## src/rtl/puf_resp_deser.sv

```systemverilog
// Deserialises one PUF response (32/64/128 bits, LSB-first) into 32-bit words behind a FWFT FIFO.
// Optional macro PUF_RESP_HW_EN adds hw_o, the Hamming weight of the current response.
module puf_resp_deser #(
  parameter int DEPTH  = 4,
  parameter int WORD_W = 32
) (
  input  logic                    clk,
  input  logic                    rstn,
  input  logic                    start,
  input  logic [1:0]              length,
  input  logic                    bit_i,
  input  logic                    bit_valid_i,
  output logic [WORD_W-1:0]       word_o,
  output logic                    word_valid_o,
  input  logic                    word_ready_i,
  output logic                    busy_o,
  output logic                    done_o,
  output logic                    overflow_o,
  output logic [$clog2(DEPTH):0]  fill_o
`ifdef PUF_RESP_HW_EN
  ,
  output logic [7:0]              hw_o
`endif
);

  localparam int PW = $clog2(DEPTH);

  typedef enum logic {IDLE, CAPTURE} state_t;

  state_t            state_q, state_d;
  logic [6:0]        cnt_q, cnt_d;
  logic [6:0]        last_q, last_d;
  logic [WORD_W-1:0] shift_q, shift_d;
  logic              done_q, done_d;
  logic              ovf_q, ovf_d;
  logic [WORD_W-1:0] mem_q [DEPTH];
  logic [PW-1:0]     wr_q, rd_q;
  logic [PW:0]       fill_q;

  logic              push, pop, full, push_ok;
  logic [WORD_W-1:0] push_word;

  // The completed word is the shift register with the incoming bit in position 31.
  assign push_word = {bit_i, shift_q[WORD_W-2:0]};
  assign pop       = word_valid_o && word_ready_i;
  assign full      = (fill_q == (PW+1)'(DEPTH));
  assign push_ok   = push && (!full || pop);

  always_comb begin
    state_d = state_q;
    cnt_d   = cnt_q;
    last_d  = last_q;
    shift_d = shift_q;
    done_d  = 1'b0;
    ovf_d   = ovf_q;
    push    = 1'b0;
    case (state_q)
      IDLE: begin
        if (start) begin
          state_d = CAPTURE;
          cnt_d   = '0;
          shift_d = '0;
          ovf_d   = 1'b0;
          last_d  = (length == 2'b00) ? 7'd31 : (length == 2'b01) ? 7'd63 : 7'd127;
        end
      end
      CAPTURE: begin
        if (bit_valid_i) begin
          shift_d[cnt_q[4:0]] = bit_i;
          cnt_d               = cnt_q + 7'd1;
          push                = (cnt_q[4:0] == 5'd31);
          if (cnt_q == last_q) begin
            done_d  = 1'b1;
            state_d = IDLE;
          end
        end
      end
      default: state_d = IDLE;
    endcase
    // A dropped word never blocks capture; it only marks the sticky flag.
    if (push && full && !pop) ovf_d = 1'b1;
  end

  always_ff @(posedge clk) begin
    if (!rstn) begin
      state_q <= IDLE;
      cnt_q   <= '0;
      last_q  <= '0;
      shift_q <= '0;
      done_q  <= 1'b0;
      ovf_q   <= 1'b0;
      wr_q    <= '0;
      rd_q    <= '0;
      fill_q  <= '0;
    end else begin
      state_q <= state_d;
      cnt_q   <= cnt_d;
      last_q  <= last_d;
      shift_q <= shift_d;
      done_q  <= done_d;
      ovf_q   <= ovf_d;
      if (push_ok) wr_q <= wr_q + 1'b1;
      if (pop)     rd_q <= rd_q + 1'b1;
      if (push_ok && !pop)      fill_q <= fill_q + 1'b1;
      else if (!push_ok && pop) fill_q <= fill_q - 1'b1;
    end
  end

  // Storage needs no reset: the head is masked to zero whenever the FIFO is empty.
  always_ff @(posedge clk) begin
    if (push_ok) mem_q[wr_q] <= push_word;
  end

  assign word_valid_o = (fill_q != '0);
  assign word_o       = word_valid_o ? mem_q[rd_q] : '0;
  assign busy_o       = (state_q == CAPTURE);
  assign done_o       = done_q;
  assign overflow_o   = ovf_q;
  assign fill_o       = fill_q;

`ifdef PUF_RESP_HW_EN
  logic [7:0] hw_q;

  always_ff @(posedge clk) begin
    if (!rstn)                                  hw_q <= '0;
    else if (state_q == IDLE && start)          hw_q <= '0;
    else if (state_q == CAPTURE && bit_valid_i && bit_i) hw_q <= hw_q + 8'd1;
  end

  assign hw_o = hw_q;
`endif

endmodule

```

## config.mk

```make
export PLATFORM = asap7
export DESIGN_NAME = puf_resp_deser
export DESIGN_NICKNAME = d
export VERILOG_FILES = /design/src/rtl/puf_resp_deser.sv
export SDC_FILE = /design/constraint.sdc
export NUM_CORES = 1
export LEC_CHECK = 0
export BUFFER_PORTS_ARGS = -buffer_cell BUFx4_ASAP7_75t_R
export CORE_MARGIN = 1
export CORE_UTILIZATION = 40
export CORNER = TC
export CTS_BUF_LIST = BUFx4_ASAP7_75t_R BUFx8_ASAP7_75t_R BUFx16f_ASAP7_75t_R
export CTS_CLUSTER_SIZE = 24
export DETAILED_ROUTE_END_ITERATION = 8
export PLACE_DENSITY = 0.57
export REMOVE_ABC_BUFFERS = 1
export SYNTH_ARGS = -nofsm -noshare
export SYNTH_HDL_FRONTEND = slang
export SYNTH_SLANG_ARGS = --single-unit
```

## constraint.sdc

```tcl
# times in ps, capacitances in fF
create_clock -name clk -period 310 [get_ports clk]
set_input_delay 62 -clock clk [delete_from_list [all_inputs] [get_ports clk]]
set_output_delay 62 -clock clk [all_outputs]
set_load 0.5 [all_outputs]
```

==> metrics.yaml, run 1 <==
layout:
  layout.nets: 1035
  area_delta_synth_final_pct: 14.24
  utilization_pct: 46.21
  antennaDiodeCount: 0
  drive_gt1_share_pct: 35.87
  design_area_um2: 151.7
setup_path:
  timing.rr.start: "cnt_q[4]"
  start_kind: "flip-flop"
  path_buf_inv: 3
  cp_max_fo: 15
  required_ps: 248
  rr_endpoint: "mem_q[1][31]"
  crit_chain: "BUFx12f, BUFx12f, NAND2x1, OA211x2, OA21x2, BUFx4"
  reg2reg_setup_slack_ps: 11
  critPathKind: "flip-flop to output port"
  crit_family: "buffers and inverters"
  slowest_delay_ps: 74
  critPathSlowestCell: "DFFHQNx3"
  cpMostUsedCell: "BUFx12f"
  worst_r2r_path_depth: 7
  arrival_ps: 334
  cp-end-kind: "output port"
hold_path:
  min_path_cells: 3
  hp-class: "input port to flip-flop"
  holdCritStartpoint: "rstn"
  hold_path_end: "busy_o"
logic_synthesis:
  synth_ff_type: "DFFHQNx1"
  yosysUniqueCellTypes: 28
  synthTopCellsByArea: "DFFHQNx1, AOI21x1, OA21x2"
  ys_warn_count: 1
  synth_seq_area_share_pct: 39.76
  synth_area_um2: 132.8
  synth_top_area_share_pct: 39.76
  ys_async_sr_fraction_pct: 0
  syn_inst: 989
  synth_area_leader_cell: "DFFHQNx1"
  synth_area_per_cell_um2: 0.1342
  synth_seq_cells: 181
sta:
  max-slew-margin-rel_pct: 66.54
  fmax_mhz: 2526
  finalSetupViolCount: 33
  finClkSkew_ps: 7.109
  finalHoldViolCount: 0
  worst_slack_ps: -85.89
  post-route-period-util_pct: 127.7
  hold-worst-slack_ps: 8.855
  grt_setup_unrepaired: "yes"
  layout_min_cycle_time_ps: 395.9
  finalMaxSlewViolations: 0
  timing_worst_slew_pin_value_ps: 107.1
clock_network:
  cts_made_buffers: 17
  cts_tree: "done"
  cts_buffer_depth: 2
  clock-sinks: 181
  clk_latency_ps: 108
  cts_root_buf: "BUFx4"
  h-tree-depth: 4
  clkTransAtPathRegs_ps: 17
status:
  status: "finished with violations"
  violations: "negative setup slack"
floorplan:
  fp.dieArea_um2: 408.7
  ios: 47
  rows: 67
  core-area_um2: 328.2
  fp.dieW_um: 20.22
  start_util_pct: 40.45
  die_y_um: 20.22
global_route:
  grt_pass1_vias: 7983
  grt-ovfl-total: 0
  grt_start_max_net_pins: 49
  grt_pass1_wl_um: 4258
  track_usage_pct: 8.182
drt:
  drt_iter0_markers: 178
  routed_via_density: 7.842
  wl_per_cell_um: 2.428
  drc: 0
  vias: 9206
  ant_nets: 0
  drt-pass1-iter-count: 4
  routed_wl_um: 2850
power_and_ir_drop:
  peakVddDrop_uv: 4966
  clkPwrFrac_pct: 43.4
  p_leak_nw: 173.0
  seq_power_share_pct: 40.0
  intPower_mw: 1.359
  p_comb_share_pct: 16.6
  switching_share_pct: 22.88
  powerDensity_nw_per_um2: 11620
  power_mw: 1.763
  p_switching_mw: 0.4034
place:
  io_buffer_count: 46
  place_area_um2: 137.8
  hpwl_um: 1833
  place_ws_ps: 18.76
  routabilityCongestion: 0.5448
flow_run:
  cap_violations: 0
power by group through the flow:
| stage | combinational (mW) | sequential (mW) | clock, mW |
|---|---|---|---|
| 2_1_floorplan | 0.142 | 0.731 | 0 |
| 5_1_grt | 0.308 | 0.703 | 0.795 |
| 3_3_place_gp | 0.260 | 0.727 | 0 |
| 6_report | 0.293 | 0.705 | 0.765 |
| 3_5_place_dp | 0.260 | 0.727 | 0 |
| 4_1_cts | 0.279 | 0.705 | 0.774 |
worst max path at each step:
stage | startpoint | end | slack (ps) | cells past startpoint
2_1_floorplan | flip-flop | word_o[0] | -311 | 2
3_3_place_gp | bit_valid_i | mem_q[1][15] | 20 | 7
3_5_place_dp | bit_valid_i | mem_q[1][13] | 19 | 7
4_1_cts | flip-flop | word_o[8] | -86 | 6
5_1_grt | flip-flop | word_o[6] | -94 | 6
6_report | flip-flop | word_o[2] | -86 | 6
area by class of cell:
| type | instances | area [um2] |
|---|---|---|
| Clock buffer | 23 | 6.648 |
| Sequential cell | 181 | 52.84 |
| Clock inverter | 9 | 0.6998 |
| Inverter | 86 | 3.849 |
| Fill cell | 1648 | 176.6 |
| Multi-Input combinational cell | 613 | 67.87 |
| Timing Repair Buffer | 128 | 15.85 |
| Tap cell | 134 | 3.907 |
state kept, by name, indices dropped and copies added (netlist names), named ones only:
| register | count |
|---|---|
| mem_q | 128 |
| shift_q | 31 |
| cnt_q | 7 |
| fill_o | 3 |
| last_q | 3 |
| rd_q | 2 |
| wr_q | 2 |
| busy_o | 1 |
| done_o | 1 |
| overflow_o | 1 |
cell families after synthesis:
group | Yosys count | share of synthesized area, %
compound gates | 343 | 30.38
xor+xnor | 6 | 0.7249
buf+inv | 195 | 9.962
flops | 181 | 39.76
simple gates | 264 | 19.18
Yosys cell counts (all sizes together), types with 10 or more instances:
master  number
OA211       68
BUF        109
AOI21      129
AND3        81
AND5        67
AOI211      33
INV         86
DFFHQN     181
OA21       100
NAND2       70
AND2        15
AND4        10
metal layers:
metal | part of all wire, % | routed length (um) | track usage [%]
M7 | 0 | 0 | 0
M4 | 6.5 | 184 | 1.931
M3 | 48 | 1360 | 15.46
M5 | 1.2 | 35 | 1.466
M6 | 0 | 0 | 0
M2 | 45 | 1269 | 20.98
worst reg2reg max path, delay by kind of cell (launching register included):
kind | cells | stage delay, ps
and+or+nand+nor | 3 | 105
AOI/OAI and AO/OA | 1 | 20
buffers and inverters | 3 | 104
DFF | 1 | 53
what timing repair did:
action,4_1_cts,5_1_grt
endpoints found under the setup margin,35,55
endpoints found under the hold margin,4,2
setup buffers,5,8
gates cloned,1,7
gates resized for setup,28,73
hold buffers,3,1
pin swaps,16,21
stage by stage:
| step | TNS, ps | cells |
|---|---|---|
| after floorplan | -38314 | 880 |
| after global placement | 0 | 1118 |
| after detailed placement | 0 | 1118 |
| after CTS | -2594 | 1158 |
| after global routing | -2872 | 1174 |
| final | -2596 | 1174 |
layout by cell type (no fill, tap or decap), types with 16 or more instances in the layout:
master / Yosys / final
BUFx4: 0 / 35
BUFx3: 5 / 43
INVx1: 85 / 83
AOI211x1: 33 / 33
BUFx16f: 0 / 20
OA211x2: 68 / 68
AND3x1: 81 / 81
AOI21x1: 129 / 129
BUFx6f: 4 / 29
OA21x2: 100 / 100
DFFHQNx1: 181 / 178
NAND2x2: 0 / 16
AND5x1: 67 / 67
NAND2x1: 70 / 54
Power figures use the tool's default switching activity.
==> run 2: changes to the inputs <==
==> constraint.sdc (replaced) <==
# times in ps, capacitances in fF
create_clock -name clk -period 510 [get_ports clk]
set_input_delay 102 -clock clk [delete_from_list [all_inputs] [get_ports clk]]
set_output_delay 102 -clock clk [all_outputs]
set_load 0.5 [all_outputs]
==> metrics.yaml, run 2 (synthesis gave the netlist of run 1 again) <==
setup_path:
  crit_family: "flip-flops"
  start_kind: "flip-flop"
  cp_max_fo: 50  # +35
  cp-end-kind: "output port"
  slowest_delay_ps: 108  # +34 ps
  critPathSlowestCell: "DFFHQNx3"
  crit_chain: "BUFx6f, OA211x2, OA21x2, BUFx4"
  arrival_ps: 397  # +63 ps
  critPathKind: "flip-flop to output port"
  required_ps: 408  # +160 ps
  path_buf_inv: 2  # -1
place:
  io_buffer_count: 46  # unchanged
  place_inst: 1087  # -2.8%
  hpwl_um: 1705  # -7.0%
  routabilityCongestion: 0.5437  # -0.20%
  place_area_um2: 134.6  # -2.3%
sta:
  max-slew-margin-rel_pct: 27.43  # -39 points
  layout_min_cycle_time_ps: 498.8
  finalHoldViolCount: 0  # unchanged
  finalMaxSlewViolations: 0  # unchanged
  finalSetupViolCount: 0  # -100%
  fmax_mhz: 2005
  grt_setup_unrepaired: "no"
  timing_worst_slew_pin_value_ps: 232.2  # +125.2 ps
  hold-worst-slack_ps: 25.60  # +16.74 ps
  post-route-period-util_pct: 97.80
  finClkSkew_ps: 7.848  # +0.7386 ps
clock_network:
  cts_tree: "done"
  clock-sinks: 181  # unchanged
  holdBufCountCts: 0  # -3
  cts_root_buf: "BUFx4"
  cts_made_buffers: 17  # unchanged
  h-tree-depth: 4  # unchanged
  cts_resized: 0  # -100%
  clkTransAtPathRegs_ps: 18  # about the same
  cts_setup_buffers: 0  # -5
  cts_buffer_depth: 2  # unchanged
  clk_latency_ps: 108  # about the same
layout:
  top_regs: "mem_q (128), shift_q (31), cnt_q (7)"
  drive_gt1_share_pct: 30.25  # -5.6 points
  design_area_um2: 143.0  # -5.7%
  area_delta_synth_final_pct: 7.721
  antennaDiodeCount: 0  # unchanged
  regArea_um2: 52.82  # about the same
  largest_register: "mem_q"
  final_cell_mix: "DFFHQNx1, AOI21x1, OA21x2, INVx1, AND3x1"
  largest_register_ffs: 128  # unchanged
  layout.nets: 980  # -5.3%
  multi_input_area_um2: 66.75  # -1.7%
  layout.cells.non_filler: 1119  # -4.7%
  fillers: 1570  # -4.7%
  layout_commonest_cell: "DFFHQNx1"
global_route:
  grt_pass1_vias: 7812  # -2.1%
  grt_start_max_net_pins: 80  # +63%
  track_usage_pct: 8.137  # -0.045 points
  grt-ovfl-total: 0  # unchanged
  grt_pass1_wl_um: 4239  # -0.45%
flow_run:
  cap_violations: 0  # unchanged
status:
  status: "finished, final reports clean"
power_and_ir_drop:
  powerDensity_nw_per_um2: 7430  # -36%
  peakVddDrop_uv: 2742  # -45%
  p_leak_nw: 148.3  # -14%
  power_mw: 1.062  # -40%
floorplan:
  ios: 47  # unchanged
  fp.dieW_um: 20.22  # unchanged
  die_y_um: 20.22  # unchanged
  core-area_um2: 328.2  # unchanged
  start_util_pct: 40.45  # unchanged
  rows: 67  # unchanged
  fp.dieArea_um2: 408.7  # unchanged
drt:
  routed_wl_um: 2758  # -3.2%
  drt-pass1-iter-count: 4  # unchanged
  vias: 8961  # -2.7%
  wl_per_cell_um: 2.465  # +1.5%
  ant_nets: 0  # unchanged
  drt_iter0_markers: 182  # +2.2%
  routed_via_density: 8.008  # +2.1%
  drc: 0  # unchanged
hold_path:
  hp-class: "input port to flip-flop"
==> run 2: worst min-delay path, cell delays in order <==
cell and delay, ps:
BUFx4 24, OAI21x1 12, AOI21x1 9
==> run 2: cell type report <==
type                       count  share of cell area, %
clock buffer                  20                  4.333
clock inverter                12                  1.540
inverter                      86                  2.641
multi-input combinational    613                  46.68
sequential                   181                  36.94
tap                          134                  2.732
timing repair buffer          73                  5.139
==> run 2: report_power, final <==
part           internal [mW]  total [mW]  switching, mW  leakage (nW)
clock network          0.279       0.482          0.202          11.7
logic                 0.0982       0.152         0.0542          97.7
registers              0.425       0.428        0.00379          38.9
==> run 2: layer usage <==
| layer | vias to the layer above | track usage [%] | wire [um] |
|---|---|---|---|
| M6 | 0 | 0 | 0 |
| M2 | 5005 | 20.05 | 1197 |
| M4 | 43 | 1.405 | 172 |
| M7 | - | 0 | 0 |
| M5 | 0 | 1.576 | 41 |
| M1 | 3523 | - | - |
| M3 | 390 | 16.36 | 1347 |
==> run 2: final timing paths <==
kind                start            to  slack (ps)  cells past startpoint
max             flip-flop    word_o[22]          11                      4
min                 start        busy_o          26                      3
max reg2reg      cnt_q[4]  mem_q[3][10]         135                      6
min reg2reg  mem_q[2][10]  mem_q[2][10]          53                      1
==> run 2: metrics by stage <==
| step | worst slack (ps) | setup TNS, ps | util [%] |
|---|---|---|---|
| floorplan | -151.2 | -9107 | - |
| global placement | 134.7 | 0 | 41.01 |
| detailed placement | 133.7 | 0 | 41.01 |
| CTS | 20.44 | 0 | 43.57 |
| global route | 4.859 | 0 | 43.57 |
| finish | 11.23 | 0 | 43.57 |
==> run 3: changes to the inputs <==
--- a/config.mk
+++ b/config.mk
@@ -5,7 +5,7 @@
 export SDC_FILE = /design/constraint.sdc
 export NUM_CORES = 1
 export LEC_CHECK = 0
-export BUFFER_PORTS_ARGS = -buffer_cell BUFx4_ASAP7_75t_R
+export BUFFER_PORTS_ARGS = -buffer_cell BUFx2_ASAP7_75t_R
 export CORE_MARGIN = 1
 export CORE_UTILIZATION = 40
 export CORNER = TC
==> metrics.yaml, run 3 (synthesis gave the netlist of run 1 again) <==
status:
  status: "finished, final reports clean"
sta:
  hold-worst-slack_ps: 19.56  # -6.040 ps
  max-slew-margin-rel_pct: 27.22  # -0.21 points
  grt_setup_unrepaired: "no"
  finalHoldViolCount: 0  # unchanged
  finalSetupViolCount: 0  # unchanged
  layout_min_cycle_time_ps: 497.9  # -0.8684 ps
  finalMaxSlewViolations: 0  # unchanged
  post-route-period-util_pct: 97.63  # -0.17 points
  worst_slack_ps: 12.10  # +0.8684 ps
  finClkSkew_ps: 8.060  # +0.2129 ps
  fmax_mhz: 2008  # +0.17%
  timing_worst_slew_pin_value_ps: 232.9  # +0.6670 ps
place:
  io_buffer_count: 46  # unchanged
  place_ws_ps: 131.9  # -1.864 ps
  routabilityCongestion: 0.5297  # -2.6%
  hpwl_um: 1646  # -3.5%
  place_area_um2: 132.8  # -1.3%
power_and_ir_drop:
  peakVddDrop_uv: 2954  # +7.7%
  p_leak_nw: 142.3  # -4.0%
  p_comb_share_pct: 13.3  # -1.1 points
  powerDensity_nw_per_um2: 7221  # -2.8%
  seq_power_share_pct: 42.2  # +1.9 points
  clkPwrFrac_pct: 44.5  # -0.8 points
  p_switching_mw: 0.2525  # -2.9%
  intPower_mw: 0.7635  # -4.8%
  switching_share_pct: 24.85  # +0.36 points
global_route:
  grt_start_max_net_pins: 105  # +31%
  track_usage_pct: 7.861  # -0.28 points
  grt_pass1_wl_um: 4127  # -2.6%
  grt-ovfl-total: 0  # unchanged
  grt_pass1_vias: 7831  # +0.24%
drt:
  routed.top_layer: "M5"
  drc: 0  # unchanged
  drt_iter0_markers: 243  # +34%
  wl_m3_um: 1258  # -6.6%
  routed_via_density: 7.917  # -1.1%
  wl_m4_um: 164  # -4.7%
  vias: 8812  # -1.7%
  ant_nets: 0  # unchanged
  routed_wl_um: 2620  # -5.0%
  wl_m2_um: 1163  # -2.8%
  wl_per_cell_um: 2.354  # -4.5%
  drt-pass1-iter-count: 6  # +2
flow_run:
  cap_violations: 0  # unchanged
layout:
  layout.nets: 974  # -0.61%
  top_regs: "mem_q (128), shift_q (31), cnt_q (7)"
  final_cell_mix: "DFFHQNx1, AOI21x1, OA21x2, INVx1, AND3x1"
  area_delta_synth_final_pct: 5.997
  fillers: 1589  # +1.2%
  design_area_um2: 140.7  # -1.6%
  largest_register_ffs: 128  # unchanged
  largest_register: "mem_q"
  layout_commonest_cell: "DFFHQNx1"
  antennaDiodeCount: 0  # unchanged
  drive_gt1_share_pct: 29.83  # -0.43 points
setup_path:
  slowest_delay_ps: 104  # -4 ps
  crit_chain: "BUFx6f, OA211x2, OA21x2, BUFx2"
  crit_family: "flip-flops"
  path_buf_inv: 2  # unchanged
  arrival_ps: 396  # about the same
  cp-end-kind: "output port"
  cp_max_fo: 46  # -8.0%
  start_kind: "flip-flop"
  critPathSlowestCell: "DFFHQNx3"
  critPathKind: "flip-flop to output port"
  required_ps: 408  # about the same
clock_network:
  cts_setup_buffers: 0  # unchanged
  clock-sinks: 181  # unchanged
  cts_tree: "done"
  cts_buffer_depth: 2  # unchanged
  cts_resized: 0  # unchanged
  clk_latency_ps: 109  # about the same
  cts_made_buffers: 17  # unchanged
  h-tree-depth: 4  # unchanged
  clkTransAtPathRegs_ps: 17  # about the same
  cts_root_buf: "BUFx4"
  holdBufCountCts: 0  # unchanged
floorplan:
  fp.dieW_um: 20.22  # unchanged
  die_y_um: 20.22  # unchanged
  ios: 47  # unchanged
  core-area_um2: 328.2  # unchanged
  fp.dieArea_um2: 408.7  # unchanged
  start_util_pct: 40.45  # unchanged
  rows: 67  # unchanged
hold_path:
  hp-class: "input port to flip-flop"
==> run 3: tightest hold or removal path: stages <==
cell	delay, ps
BUFx2	19
OAI21x1	13
AOI21x1	9
==> run 3: path summary, 6_finish.rpt <==
kind	startpoint	to	slack, ps	cells after the start
setup / recovery	flip-flop	word_o[12]	12	4
hold reg to reg	mem_q[2][23]	mem_q[2][23]	53	1
setup reg to reg	cnt_q[4]	mem_q[0][6]	139	5
hold / removal	start	busy_o	20	3
==> run 3: layer usage <==
| metal | GRT usage [%] | vias to the layer above |
|---|---|---|
| M6 | 0 | 0 |
| M5 | 1.387 | 0 |
| M3 | 15.38 | 350 |
| M4 | 1.692 | 39 |
| M1 | - | 3511 |
| M7 | 0 | - |
| M2 | 19.70 | 4912 |
==> run 3: power groups by stage <==
stage | sequential [mW] | combinational (mW) | clock [mW]
final | 0.429 | 0.135 | 0.452
after global routing | 0.428 | 0.144 | 0.470
after CTS | 0.429 | 0.138 | 0.457
after detailed placement | 0.443 | 0.138 | 0
after global placement | 0.443 | 0.138 | 0
after floorplan | 0.444 | 0.0865 | 0
==> run 3: per-stage QoR <==
step,std cells,total power [mW],utilization [%],setup TNS [ps]
6_report,1113,1.016,42.87,0
5_1_grt,1113,1.043,42.87,0
4_1_cts,1113,1.024,42.87,0
3_5_place_dp,1081,0.5806,40.46,0
3_3_place_gp,1081,0.5802,40.46,0
2_1_floorplan,880,0.5309,-,-9107
==> run 3: cell type report <==
cell class / instances / area (um2) / area share (%)
Clock inverter: 13 / 2.187 / 1.554
Multi-Input combinational cell: 613 / 66.75 / 47.44
Inverter: 86 / 3.776 / 2.684
Clock buffer: 19 / 5.730 / 4.072
Tap cell: 134 / 3.907 / 2.777
Timing Repair Buffer: 67 / 5.540 / 3.937
Sequential cell: 181 / 52.82 / 37.54
